## src/rtl/vga_timing_gen.sv

```systemverilog
// rtl/vga_timing_gen.sv - raster timing generator for the scrolling-background renderer
//
// Ports:
//   clk          pixel-domain clock
//   reset        asynchronous, active-high reset
//   px_en        pixel advance enable (tie high when clk equals the pixel rate)
//   hsync        horizontal sync, active level HS_POL
//   vsync        vertical sync, active level VS_POL
//   x_px         horizontal position, 0..H_TOTAL-1
//   y_px         vertical position, 0..V_TOTAL-1
//   activevideo  high inside the visible H_ACTIVE x V_ACTIVE window
//   line_start   high while x_px == 0
//   frame_start  high while x_px == 0 and y_px == 0
//   frame_count  completed-frame counter, wraps modulo 2^FRAME_W

module vga_timing_gen #(
  parameter int H_ACTIVE = 640,
  parameter int H_FP     = 16,
  parameter int H_SYNC   = 96,
  parameter int H_BP     = 48,
  parameter int V_ACTIVE = 480,
  parameter int V_FP     = 10,
  parameter int V_SYNC   = 2,
  parameter int V_BP     = 33,
  parameter bit HS_POL   = 1'b0,
  parameter bit VS_POL   = 1'b0,
  parameter int FRAME_W  = 5
) (
  input  logic               clk,
  input  logic               reset,
  input  logic               px_en,
  output logic               hsync,
  output logic               vsync,
  output logic [9:0]         x_px,
  output logic [9:0]         y_px,
  output logic               activevideo,
  output logic               line_start,
  output logic               frame_start,
  output logic [FRAME_W-1:0] frame_count
);

  localparam int H_TOTAL = H_ACTIVE + H_FP + H_SYNC + H_BP;
  localparam int V_TOTAL = V_ACTIVE + V_FP + V_SYNC + V_BP;

  // 11-bit constants so a total of exactly 1024 is still representable
  localparam logic [10:0] C_H_TOTAL  = 11'(H_TOTAL);
  localparam logic [10:0] C_V_TOTAL  = 11'(V_TOTAL);
  localparam logic [10:0] C_H_ACTIVE = 11'(H_ACTIVE);
  localparam logic [10:0] C_V_ACTIVE = 11'(V_ACTIVE);
  localparam logic [10:0] C_HS_BEG   = 11'(H_ACTIVE + H_FP);
  localparam logic [10:0] C_HS_END   = 11'(H_ACTIVE + H_FP + H_SYNC);
  localparam logic [10:0] C_VS_BEG   = 11'(V_ACTIVE + V_FP);
  localparam logic [10:0] C_VS_END   = 11'(V_ACTIVE + V_FP + V_SYNC);

  generate
    if (H_TOTAL > 1024 || V_TOTAL > 1024) begin : g_bad_geometry
      $error("vga_timing_gen: H_TOTAL and V_TOTAL must not exceed 1024");
    end
  endgenerate

  logic [9:0]         r_x;
  logic [9:0]         r_y;
  logic [FRAME_W-1:0] r_frame;
  logic               r_hsync;
  logic               r_vsync;

  logic [10:0]        w_x_ext;
  logic [10:0]        w_y_ext;
  logic               w_x_wrap;
  logic               w_y_wrap;
  logic [9:0]         w_x_next;
  logic [9:0]         w_y_next;
  logic [10:0]        w_x_next_ext;
  logic [10:0]        w_y_next_ext;
  logic               w_frame_tick;
  logic               w_hs_next;
  logic               w_vs_next;

  always_comb begin
    w_x_ext = {1'b0, r_x};
    w_y_ext = {1'b0, r_y};

    // ">=" rather than "==" so an out-of-range count also reloads 0
    w_x_wrap = (w_x_ext >= C_H_TOTAL - 11'd1);
    w_y_wrap = (w_y_ext >= C_V_TOTAL - 11'd1);

    w_x_next = w_x_wrap ? 10'd0 : r_x + 10'd1;

    if (w_y_ext >= C_V_TOTAL) begin
      w_y_next = 10'd0;
    end else if (w_x_wrap) begin
      w_y_next = w_y_wrap ? 10'd0 : r_y + 10'd1;
    end else begin
      w_y_next = r_y;
    end

    // Only the genuine last pixel of the frame counts as a completed frame
    w_frame_tick = (w_x_ext == C_H_TOTAL - 11'd1) && (w_y_ext == C_V_TOTAL - 11'd1);

    // Syncs are decoded from the next counter values so that, once
    // registered, they line up with the x_px/y_px presented alongside them
    w_x_next_ext = {1'b0, w_x_next};
    w_y_next_ext = {1'b0, w_y_next};
    w_hs_next = ((w_x_next_ext >= C_HS_BEG) && (w_x_next_ext < C_HS_END)) ? HS_POL : ~HS_POL;
    w_vs_next = ((w_y_next_ext >= C_VS_BEG) && (w_y_next_ext < C_VS_END)) ? VS_POL : ~VS_POL;
  end

  always_ff @(posedge clk or posedge reset) begin
    if (reset) begin
      r_x     <= 10'd0;
      r_y     <= 10'd0;
      r_frame <= '0;
      r_hsync <= ~HS_POL;
      r_vsync <= ~VS_POL;
    end else if (px_en) begin
      r_x     <= w_x_next;
      r_y     <= w_y_next;
      r_hsync <= w_hs_next;
      r_vsync <= w_vs_next;
      if (w_frame_tick) begin
        r_frame <= r_frame + 1'b1;
      end
    end
  end

  assign x_px        = r_x;
  assign y_px        = r_y;
  assign hsync       = r_hsync;
  assign vsync       = r_vsync;
  assign frame_count = r_frame;
  assign activevideo = (w_x_ext < C_H_ACTIVE) && (w_y_ext < C_V_ACTIVE);
  assign line_start  = (r_x == 10'd0);
  assign frame_start = (r_x == 10'd0) && (r_y == 10'd0);

endmodule

```

## config.mk

```make
export PLATFORM = asap7
export DESIGN_NAME = vga_timing_gen
export DESIGN_NICKNAME = d
export VERILOG_FILES = /design/src/rtl/vga_timing_gen.sv
export SDC_FILE = /design/constraint.sdc
export NUM_CORES = 1
export LEC_CHECK = 0
export ABC_CLOCK_PERIOD_IN_PS = 235
export BUFFER_PORTS_ARGS = -buffer_cell BUFx2_ASAP7_75t_R
export CORE_AREA = 1 1 10.9 7.2
export CORNER = BC
export CTS_CLUSTER_SIZE = 14
export DETAILED_ROUTE_END_ITERATION = 6
export DIE_AREA = 0 0 11.9 8.2
export PLACE_DENSITY = 0.79
export SYNTH_ARGS = -nofsm -noshare
export SYNTH_HDL_FRONTEND = slang
export SYNTH_SLANG_ARGS = --single-unit
```

## constraint.sdc

```tcl
# times in ps, capacitances in fF
create_clock -name clk -period 235 [get_ports clk]
set_input_delay 0 -clock clk [delete_from_list [all_inputs] [get_ports clk]]
set_output_delay 0 -clock clk [all_outputs]
set_load 5 [all_outputs]
```

---- After elaboration in Yosys (flattened, before gate mapping) ----
Cells that the tools add are included.
storage, ports and cells
  register bits after elaboration ......... 27
  output and inout port bits .............. 30
operators by class
  multiplexer cells ....................... 6
  reduce and logical (&&, ||, !) cells .... 8
  eq/ne operators ......................... 2
  $lt $le $gt $ge ......................... 9
  add/sub/neg operators ................... 3
operators by type and width
  operator                 number
  $ge A10 B10 Y1 const B   4
  $mux W10                 4
  $add A10 B1 Y10 const B  2
  $eq A10 B10 Y1 const B   2
  $logic_not A10 Y1        2
  $lt A10 B10 Y1 const B   2
  $lt A10 B9 Y1 const B    2
  $ge A10 B9 Y1 const B    1
  $add A5 B1 Y5 const B    1
  $logic_and A1 B1 Y1      5
  $mux W1                  2
  $reduce_and A2 Y1        1

---- Depth between registers and ports, before layout ----
Gate-level depths: netlist of the first run.
  depth after elaboration ................. 7
  mapped depth ............................ 6
  mapped depth without buffers ............ 5

---- Worst setup path after synthesis of the first run ----
Ideal clock, no wire load.
  kind .................................... reg2reg
  start point ............................. reg r_x[4] (netlist: x_px[4])
  end point ............................... reg r_frame[4] (netlist: frame_count[4])
  setup slack ............................. 4.4 ps
  stages on the path, launching flop included .. 7
  path buffers ............................ 1
  period minus slack after synthesis ...... 230.6 ps
  required time ........................... 219.4 ps
  arrival time ............................ 215.0 ps
  setup time .............................. 15.6 ps
  cell sequence ........................... DFFASRHQNx1 -> OR5x1 -> BUFx3 -> OR5x1 -> OR5x1 -> OR3x1 -> XNOR2x1
on the way
  longest elaborated chain between the ends .. 3
RTL lines
  item                         RTL line  text
  from (decl)                  61        logic [9:0] r_x;
  from (signal assigned)       116       r_x <= w_x_next;
  $eq A10 B10 Y1               98        w_frame_tick = (w_x_ext == C_H_TOTAL - 11'd1) && (w_y_ext == C_V_TOTAL - 11'd1);
  $logic_and A1 B1 Y1          98
  $reduce_and A2 Y1 (no line)  -
  to (signal assigned)         121       r_frame <= r_frame + 1'b1;
  to (decl)                    63        logic [FRAME_W-1:0] r_frame;
No other way between the ends.
A chain may end at the register's enable or synchronous reset.

---- Worst setup path in the final report of the first run ----
  start point ............................. reg r_x[3] (netlist: x_px[3])
  end point ............................... reg r_frame[4] (netlist: frame_count[4])
The elaborated chain is that of the path after synthesis.

==> results of run 1 <==
-- Yosys cell counts (2+ instances only) --
library cell,number,area [sq um]
DFFASRHQNx1,27,10.2
AOI21x1,3,0.350
AND3x1,8,0.700
OA22x2,2,0.292
AND4x1,5,0.510
AND2x2,3,0.262
OR5x1,6,0.700
AO32x1,3,0.350
XNOR2x2,4,0.642
AOI22x1,2,0.292
NAND2x1,7,0.612
AND5x1,6,0.700
OA21x2,8,0.816
OAI21x1,6,0.700
AO21x1,19,1.66
OR3x1,13,1.14
NOR3x1,2,0.321
BUFx2,11,0.802
OR2x2,4,0.350
NOR2x1,8,0.700
OR4x1,6,0.612
INVx1,29,1.27
OAI22x1,2,0.292
-- worst max-delay path, stage by stage (launching register included) --
cell,delay (ps)
DFFASRHQNx1,56
OR5x1,38
OR5x1,36
OR5x1,42
OR3x1,29
XNOR2x1,10
-- state kept, by name, summed over array words and instances, names as in the netlist --
signal,cells
frame_count,5
hsync,1
vsync,1
x_px,10
y_px,10
-- cell type report --
class,instances,area [sq um]
Timing Repair Buffer,57,4.45
Fill cell,315,26.4
Tie cell,27,1.18
Tap cell,44,1.28
Clock buffer,4,0.452
Sequential cell,27,10.2
Inverter,29,1.27
Multi-Input combinational cell,124,13.2
-- layer usage --
metal | wire length, um | global-route usage, % | part of all wire [%]
M6 | 0 | 0 | 0
M3 | 268 | 13.6 | 47
M5 | 8 | 1.05 | 1.4
M4 | 74 | 2.55 | 13
M7 | 0 | 0 | 0
M2 | 221 | 18.9 | 39
-- power breakdown --
| part | internal, W | switching, W |
|---|---|---|
| logic | 0.000142 | 0.000210 |
| clock network | 0.0000466 | 0.0000524 |
| registers | 0.000182 | 0.0000331 |
-- metrics by stage --
stage | utilization (%) | cell area [sq um] | hold slack (ps) | power (W) | cells
after floorplan | - | 26.7 | 16.3 | 0.000478 | 219
after global placement | 53.4 | 31.2 | 19.8 | 0.000565 | 303
after detailed placement | 53.4 | 31.2 | 19.7 | 0.000568 | 303
after CTS | 54.8 | 32.0 | 0.113 | 0.000666 | 312
after global routing | 54.8 | 32.0 | 0.148 | 0.000687 | 312
final | 54.8 | 32.0 | 0.535 | 0.000666 | 312
-- logic make-up (layout without fill, tap and decap cells) --
| family | Yosys count | in the layout | synth area share [%] |
|---|---|---|---|
| xor gates and xnor gates | 5 | 5 | 3.19 |
| DFF | 27 | 27 | 40.0 |
| other | 1 | 27 | 0.171 |
| and+or+nand+nor | 72 | 72 | 27.9 |
| buffers and inverters | 41 | 90 | 8.43 |
| AOI/OAI and AO/OA | 47 | 47 | 20.3 |
-- path summary, 6_finish.rpt --
check / cells past startpoint / to / slack [ps] / startpoint
min in group clk: 4 / y_px[9] / 8 / px_en
max in group asynchronous: 6 / x_px[5] / 188 / reset
setup reg to reg: 5 / frame_count[4] / 12 / x_px[3]
setup / recovery: 5 / frame_count[4] / 12 / x_px[3]
hold / removal: 5 / y_px[9] / 0.5 / reset
hold reg to reg: 2 / frame_count[4] / 43 / frame_count[4]
-- what timing repair did --
action                                 4_1_cts  5_1_grt
endpoints found under the hold margin       17        0
setup endpoints to repair                    0        0
hold buffers                                 5        0
gates resized for setup                      0        0
==> metrics.md, run 1 <==
| Metric | Value |
|---|---|
| Clock tree sinks | 27 |
| MaxCap Viol Count | 0 |
| TritonCTS Buffers | 3 |
| Vias/cell | 6.87 |
| Vias in the first global route | 1,906 |
| # DRC | 0 |
| Clock root buffer | BUFx2 |
| Async SR Flop Fraction | 100% |
| Synth Cell Area | 25.6 sq um |
| Worst-Margin Slew | 54.1 ps |
| 1st-iter DRT viols | 65 |
| Slew Limit Fails | 0 |
| RSZ-0062 raised after global routing | false |
| Worst endpoint data arrival time | 251 ps |
| Area grow syn2layout | 25.1% |
| Post-synthesis sequential area ratio | 40.0% |
| DP Worst Slack | 17.8 ps |
| Die ar. | 97.6 sq um |
| Die H | 8.20 um |
| IO buf count | 32 |
| # rows | 22 |
| Mapped Cells | approximately 190 |
| Core ar. | approximately 58 sq um |
| Final worst setup slack | approximately 12 ps |
| Leak | between 15 and 20 nW |
| Largest net degree at the start of global routing | 23 |
| Clk buf depth | 2 |
| Setup_tns | 0 ps |
| Via count | 2,142 |
| CTS tree | built |
| Synth warnings | 1 |
| Later-pin clock latency in the skew report | 38 ps |
| Cell Pwr Density | roughly 21,000 nW/um^2 |
| Max Fclk | between 4 and 5 GHz |
| Post-synthesis register bit count | 27 |
| Count of nets after finishing | 272 |
| Share of layout cells above drive strength 1 | 32.5% |
| Overflow after GRT | 0 |
| Most frequent cells in the layout | 40 x BUFx2, 29 x INVx1, 27 x DFFASRHQNx1, 27 x TIEHIx1, 20 x BUFx3 |
| DR WL/cell | ~1.8 um |
| CTS clock-pin slew for the worst setup and hold paths | 34 ps |
| Gr usage total | 7.38% |
| CP Class | flip-flop to flip-flop |
| Post-detail-place hpwl | 446 um |
| Synthesized area per cell | roughly 0.13 sq um |
| Final Hold Viols | 0 |
| Distinct cell type count after synthesis | 32 |
| Htree depth | 1 |
| Initial Utilization | 43.8% |
| Leading register cell type out of synthesis | DFFASRHQNx1 |
| WL final | 573 um |
| Critical path endpoint category | flip-flop |
| Crit-path max FO | 5 |
| Worst Hold Class | input port to async pin |
| Status | finished, final reports clean |
| Routability cong. | 0.572 |
| Most common cell after layout, fill and taps aside | BUFx2 |
| Detail Route Antenna Nets | 0 |
| DIE WIDTH | 11.9 um |
| Fin crit share | 94.7% |
| Antenna Diode Count | 0 |
| First-pass GRT wire length | between 900 and 1000 um |
| VDD IR-drop max | between 0.008 and 0.009 V |
| Req. time, crit path | 263 ps |
| Slew HR | between 80 and 90% |
| Final Critical Period | 223 ps |
| Number of setup buffers added after CTS | 0 |
| # IOs | 33 |
| Final setup fails | 0 |
| Worst clock skew | 4.23 ps |
| Critical Path Start Type | flip-flop |
| First-pass DRT Iterations | 4 |
Note: power is estimated with default switching activity, not from simulation.
==> inputs of run 2 (changes only) <==
--- a/config.mk
+++ b/config.mk
@@ -12,6 +12,7 @@
 export CTS_CLUSTER_SIZE = 14
 export DETAILED_ROUTE_END_ITERATION = 6
 export DIE_AREA = 0 0 11.9 8.2
+export HOLD_SLACK_MARGIN = 3.0
 export PLACE_DENSITY = 0.79
 export SYNTH_ARGS = -nofsm -noshare
 export SYNTH_HDL_FRONTEND = slang
==> run 2 against run 1 <==
Compared with the run above: fmax is essentially flat; setup slack gained 0.20 ps; first-iteration DRC count grew 12%; clock skew grew 0.38 ps; flip-flop and latch count is the same; largest power group unchanged.
==> metrics.md, run 2 (synthesis gave the netlist of run 1 again) <==
| Metric | Value |
|---|---|
| Final setup fails | 0 (unchanged) |
| Later-pin clock latency in the skew report | 38 ps (about the same) |
| Largest net degree at the start of global routing | 23 (unchanged) |
| First-pass GRT wire length | 931 um (was 929 um) |
| Die H | 8.20 um (unchanged) |
| Worst Hold Class | input port to flip-flop (was input port to async pin) |
| Slew HR | 83.1% (about the same) |
| # DRC | 0 (unchanged) |
| Most common cell after layout, fill and taps aside | BUFx2 (unchanged) |
| Clock root buffer | BUFx2 (unchanged) |
| Worst-Margin Slew | 54.2 ps (was 54.1 ps) |
| Vias/cell | 6.82 (was 6.87) |
| Clk buf depth | 2 (unchanged) |
| 1st-iter DRT viols | 73 (was 65) |
| Req. time, crit path | 263 ps (about the same) |
| Worst r2r src | x_px[3] (unchanged) |
| # IOs | 33 (unchanged) |
| Vias in the first global route | 1,904 (was 1,906) |
| Cell chain of the critical path | OR5x1 > OR5x1 > OR5x1 > OR3x1 > XNOR2x1 (unchanged) |
| Share of layout cells above drive strength 1 | 32.7% (was 32.5%) |
| Reg2reg setup slack | 13 ps (was 12 ps) |
| DP Area | 31.2 sq um (unchanged) |
| Worst clock skew | 4.61 ps (was 4.23 ps) |
| Critical path endpoint category | flip-flop (unchanged) |
| CTS tree | built (unchanged) |
| RSZ-0062 raised after global routing | false (unchanged) |
| VDD IR-drop max | 0.00833 V (was 0.00834 V) |
| Number of setup buffers added after CTS | 0 (unchanged) |
| Post-CTS sizing | 0 (unchanged) |
| Worst Setup SP | x_px[3] (unchanged) |
| Status | finished, final reports clean (unchanged) |
| CTS clock-pin slew for the worst setup and hold paths | 34 ps (about the same) |
| Overflow after GRT | 0 (unchanged) |
| Gr busiest metal | M2 (unchanged) |
| DR WL/cell | 1.83 um (was 1.84 um) |
| Leak | 17.9 nW (about the same) |
| WL final | 573 um (unchanged) |
| Crit-path slowest cell | DFFASRHQNx1 (unchanged) |
| Final Hold Viols | 0 (unchanged) |
| Htree depth | 1 (unchanged) |
| CP Class | flip-flop to flip-flop (unchanged) |
| Setup_tns | 0 ps (unchanged) |
| DIE WIDTH | 11.9 um (unchanged) |
| Max Fclk | 4.50 GHz (was 4.49 GHz) |
| Hold Crit Depth | 4 |
| Count of nets after finishing | 273 (was 272) |
| Area grow syn2layout | 25.4% (was 25.1%) |
| Critical Path Start Type | flip-flop (unchanged) |
| Initial Utilization | 43.8% (unchanged) |
| TritonCTS Buffers | 3 (unchanged) |
| Most frequent cells in the layout | 41 x BUFx2, 29 x INVx1, 27 x DFFASRHQNx1, 27 x TIEHIx1, 20 x BUFx3 (was 40 x BUFx2, 29 x INVx1, 27 x DFFASRHQNx1, 27 x TIEHIx1, 20 x BUFx3) |
| Cell Pwr Density | 20,800 nW/um^2 (about the same) |
| Via count | 2,136 (was 2,142) |
| Antenna Diode Count | 0 (unchanged) |
| # rows | 22 (unchanged) |
| Die ar. | 97.6 sq um (unchanged) |
| M3 GRT Util | 13.6% (unchanged) |
| Post-route cell area | 32.1 sq um (was 32.0 sq um) |
| CP peak stage delay | 56 ps (about the same) |
| IO buf count | 32 (unchanged) |
| Post-detail-place hpwl | 446 um (unchanged) |
| MaxCap Viol Count | 0 (unchanged) |
| Crit-path most repeated cell | OR5x1 (unchanged) |
| Core ar. | 58.4 sq um (unchanged) |
| Crit-path max FO | 5 (unchanged) |
| Hold path endpoint | x_px[9] |
| HP Start | px_en |
| First-pass DRT Iterations | 4 (unchanged) |
| R2r worst-path depth | 5 (unchanged) |
| Routability cong. | 0.572 (unchanged) |
| Clock tree sinks | 27 (unchanged) |
| Slew Limit Fails | 0 (unchanged) |
| Fin crit share | 94.6% (was 94.7%) |
| Final Critical Period | 222 ps (was 223 ps) |
| Detail Route Antenna Nets | 0 (unchanged) |
| R2r endpoint | frame_count[4] (unchanged) |
| M4 usage | 2.55% (unchanged) |
| Routing usage on M2 | 19.0% (was 18.9%) |
| Worst endpoint data arrival time | 250 ps (was 251 ps) |
| Gr usage total | 7.40% (was 7.38%) |
==> run 2: cell count changes in the layout (fill, tap and decap cells not counted), sizes merged <==
cell,previous run,this run
BUF,61,62
==> run 2: power by group <==
group           total, W  internal (W)  switching (W)
combinational   0.000353      0.000143       0.000210
clock          0.0000984     0.0000465      0.0000518
sequential      0.000215      0.000182      0.0000331
total           0.000666      0.000371       0.000295
==> run 2: area by class of cell <==
cell class / count / area, sq um
tie: 27 / 1.18
tap: 44 / 1.28
sequential: 27 / 10.2
timing repair buffer: 58 / 4.52
inverter: 29 / 1.27
multi-input combinational: 124 / 13.2
clock buffer: 4 / 0.452
fill: 314 / 26.3
==> run 2: layer usage <==
layer  vias to the layer above  routed length [um]
M6                           0                   0
M2                        1134                 218
M1                         805                   -
M3                         177                 268
M4                          20                  77
M5                           0                   9
M7                           -                   0
==> run 2: stage by stage <==
step	setup slack [ps]	util [%]	power, W	std cells	hold WS [ps]
finish	12.7	55.0	0.000666	313	8.16
global route	8.27	55.0	0.000688	313	6.38
CTS	13.8	55.0	0.000666	313	4.74
detailed placement	17.8	53.4	0.000568	303	19.7
global placement	19.7	53.4	0.000565	303	19.8
floorplan	4.44	-	0.000478	219	16.3
==> run 2: repair_timing <==
action | CTS | global route
setup endpoints to repair | 0 | 0
hold buffers | 6 | 0
hold endpoints to repair | 17 | 0
==> run 2: worst max-delay path: cells and delay by family (launching register included) <==
family | cells | cell delay [ps]
and+or+nand+nor | 4 | 145
xor gates and xnor gates | 1 | 10
DFF | 1 | 56
==> run 2: worst max-delay path by stage <==
stage          slack [ps]  depth (start not counted)             end
2_1_floorplan           4                          6  frame_count[4]
3_3_place_gp           20                          5  frame_count[4]
3_5_place_dp           18                          5  frame_count[4]
4_1_cts                14                          5  frame_count[4]
5_1_grt                 8                          5  frame_count[4]
6_report               13                          5  frame_count[4]
==> inputs of run 3 (changes only) <==
--- a/config.mk
+++ b/config.mk
@@ -14,6 +14,7 @@
 export DIE_AREA = 0 0 11.9 8.2
 export HOLD_SLACK_MARGIN = 3.0
 export PLACE_DENSITY = 0.79
+export REMOVE_ABC_BUFFERS = 1
 export SYNTH_ARGS = -nofsm -noshare
 export SYNTH_HDL_FRONTEND = slang
 export SYNTH_SLANG_ARGS = --single-unit
==> run 3 against run 2 <==
Compared with the run above: sequential share of layout area increased by 0.56 points; non-clock buffer count fell by 5; via count is 0.61% higher; highest routed layer unchanged; global-route usage shrank 0.30 points.
==> metrics.md, run 3 (synthesis gave the netlist of run 1 again) <==
| Metric | Value |
|---|---|
| Cell Pwr Density | 20,100 nW/um^2 (was 20,800 nW/um^2) |
| DIE WIDTH | 11.9 um (unchanged) |
| Post-CTS sizing | 0 (unchanged) |
| Worst-Margin Slew | 133 ps (was 54.2 ps) |
| MaxCap Viol Count | 0 (unchanged) |
| Cell chain of the critical path | OR5x1 > OR5x1 > OR5x1 > OR3x1 > XNOR2x1 (unchanged) |
| Most common cell after layout, fill and taps aside | BUFx2 (unchanged) |
| Max Fclk | 4.44 GHz (was 4.50 GHz) |
| Post-detail-place hpwl | 434 um (was 446 um) |
| Count of nets after finishing | 268 (was 273) |
| Vias in the first global route | 1,834 (was 1,904) |
| Most frequent cells in the layout | 39 x BUFx2, 29 x INVx1, 27 x DFFASRHQNx1, 27 x TIEHIx1, 19 x AO21x1 (was 41 x BUFx2, 29 x INVx1, 27 x DFFASRHQNx1, 27 x TIEHIx1, 20 x BUFx3) |
| Die H | 8.20 um (unchanged) |
| Hold Crit Depth | 4 (unchanged) |
| Antenna Diode Count | 0 (unchanged) |
| HP Start | px_en (unchanged) |
| DR WL/cell | 1.80 um (was 1.83 um) |
| Final Util | 54.0% (was 55.0%) |
| Gr usage total | 7.10% (was 7.40%) |
| R2r worst-path depth | 5 (unchanged) |
| Number of setup buffers added after CTS | 0 (unchanged) |
| Largest net degree at the start of global routing | 23 (unchanged) |
| Slew Limit Fails | 0 (unchanged) |
| Worst Hold Class | input port to flip-flop (unchanged) |
| # IOs | 33 (unchanged) |
| Die ar. | 97.6 sq um (unchanged) |
| P_sw | 0.000291 W (was 0.000295 W) |
| Detail Route Antenna Nets | 0 (unchanged) |
| R2r endpoint | frame_count[4] (unchanged) |
| Critical path endpoint category | flip-flop (unchanged) |
| CP peak stage delay | 55 ps (was 56 ps) |
| Clock root buffer | BUFx2 (unchanged) |
| # DRC | 0 (unchanged) |
| Hold path endpoint | y_px[7] (was x_px[9]) |
| First-pass DRT Iterations | 4 (unchanged) |
| Worst endpoint data arrival time | 250 ps (about the same) |
| Area grow syn2layout | 23.2% (was 25.4%) |
| CP Class | flip-flop to flip-flop (unchanged) |
| VDD IR-drop max | 0.00702 V (was 0.00833 V) |
| Req. time, crit path | 260 ps (was 263 ps) |
| Clk buf depth | 2 (unchanged) |
| Crit-path slowest cell | DFFASRHQNx1 (unchanged) |
| Sw Ratio | 45.9% (was 44.3%) |
| Clk pwr share | 11.7% (was 14.8%) |
| Internal | 0.000343 W (was 0.000371 W) |
| Worst r2r src | x_px[3] (unchanged) |
| Via count | 2,149 (was 2,136) |
| Fin crit share | 95.9% (was 94.6%) |
| Fillers | 334 (was 314) |
| Critical path buffer and inverter count | 0 (unchanged) |
| RSZ-0062 raised after global routing | false (unchanged) |
| Routability cong. | 0.555 (was 0.572) |
| Worst clock skew | 3.93 ps (was 4.61 ps) |
| Critical Path Start Type | flip-flop (unchanged) |
| Setup_tns | 0 ps (unchanged) |
| Final Critical Period | 225 ps (was 222 ps) |
| Slew HR | 58.3% (was 83.1%) |
| Worst Setup SP | x_px[3] (unchanged) |
| Vias/cell | 6.98 (was 6.82) |
| Reg2reg setup slack | 10 ps (was 13 ps) |
| Final setup fails | 0 (unchanged) |
| TritonCTS Buffers | 3 (unchanged) |
| Core ar. | 58.4 sq um (unchanged) |
| CTS clock-pin slew for the worst setup and hold paths | 33 ps (was 34 ps) |
| CTS tree | built (unchanged) |
| IO buf count | 32 (unchanged) |
| Leak | 17.4 nW (was 17.9 nW) |
| Gate power share | 54.4% (was 53.0%) |
| 1st-iter DRT viols | 66 (was 73) |
| First-pass GRT wire length | 878 um (was 931 um) |
| # rows | 22 (unchanged) |
| Crit path max-delay family | simple AND/OR/NAND/NOR gates (unchanged) |
| WL final | 553 um (was 573 um) |
| Clock tree sinks | 27 (unchanged) |
| Later-pin clock latency in the skew report | 38 ps (about the same) |
| Final Hold Viols | 0 (unchanged) |
| Status | finished, final reports clean (unchanged) |
| Initial Utilization | 43.8% (unchanged) |
| Post-CTS Hold Buffers | 3 (was 6) |
| Sequential share of power | 33.9% (was 32.3%) |
| Crit-path max FO | 5 (unchanged) |
| Share of layout cells above drive strength 1 | 31.4% (was 32.7%) |
| Htree depth | 1 (unchanged) |
| Overflow after GRT | 0 (unchanged) |
| Crit-path most repeated cell | OR5x1 (unchanged) |
run 3: changes by cell type in the layout (fill, tap and decap cells not counted):
cell	before	now
BUFx2	41	39
BUFx3	20	18
BUFx12	1	0
run 3: metal layers:
| metal | vias up | track usage [%] | wire [um] |
|---|---|---|---|
| M6 | 0 | 0 | 0 |
| M7 | - | 0 | 0 |
| M1 | 795 | - | - |
| M4 | 21 | 2.96 | 84 |
| M5 | 0 | 1.05 | 10 |
| M2 | 1158 | 19.2 | 226 |
| M3 | 175 | 11.9 | 233 |
run 3: metrics by stage:
stage	cells	power, W	cell area (sq um)	hold slack [ps]	setup WS [ps]
after CTS	308	0.000635	31.5	5.13	10.6
after global routing	308	0.000655	31.5	5.30	4.46
after floorplan	207	0.000467	25.8	-5.64	3.59
final	308	0.000634	31.5	7.80	9.59
after detailed placement	301	0.000562	31.0	33.8	17.1
after global placement	301	0.000560	31.0	34.1	18.3
run 3: worst max path at each step:
| stage | endpoint | slack (ps) | cells after the start |
|---|---|---|---|
| finish | frame_count[4] | 10 | 5 |
| global placement | frame_count[4] | 18 | 5 |
| detailed placement | frame_count[4] | 17 | 5 |
| global route | frame_count[4] | 4 | 5 |
| CTS | frame_count[4] | 11 | 5 |
| floorplan | frame_count[4] | 4 | 5 |
run 3: tightest hold or removal path, stage by stage:
cell and delay [ps]:
BUFx2 10, BUFx2 12, BUFx3 24, OAI21x1 9
run 3: cell type report:
cell class	count	area (sq um)	share of cell area (%)
tie cells	27	1.18	3.74
inverters	29	1.27	4.02
repair buffers	53	4.13	13.1
multi-input cells	124	13.2	41.7
well taps	44	1.28	4.07
clock buffers	4	0.292	0.925
flip-flops and latches	27	10.2	32.5
run 3: power groups by stage:
stage / logic (W) / registers [W] / clock network [W]
after CTS: 0.000344 / 0.000215 / 0.0000758
after floorplan: 0.000232 / 0.000235 / 0
after detailed placement: 0.000343 / 0.000220 / 0
after global placement: 0.000341 / 0.000219 / 0
after global routing: 0.000357 / 0.000218 / 0.0000798
final: 0.000345 / 0.000215 / 0.0000741
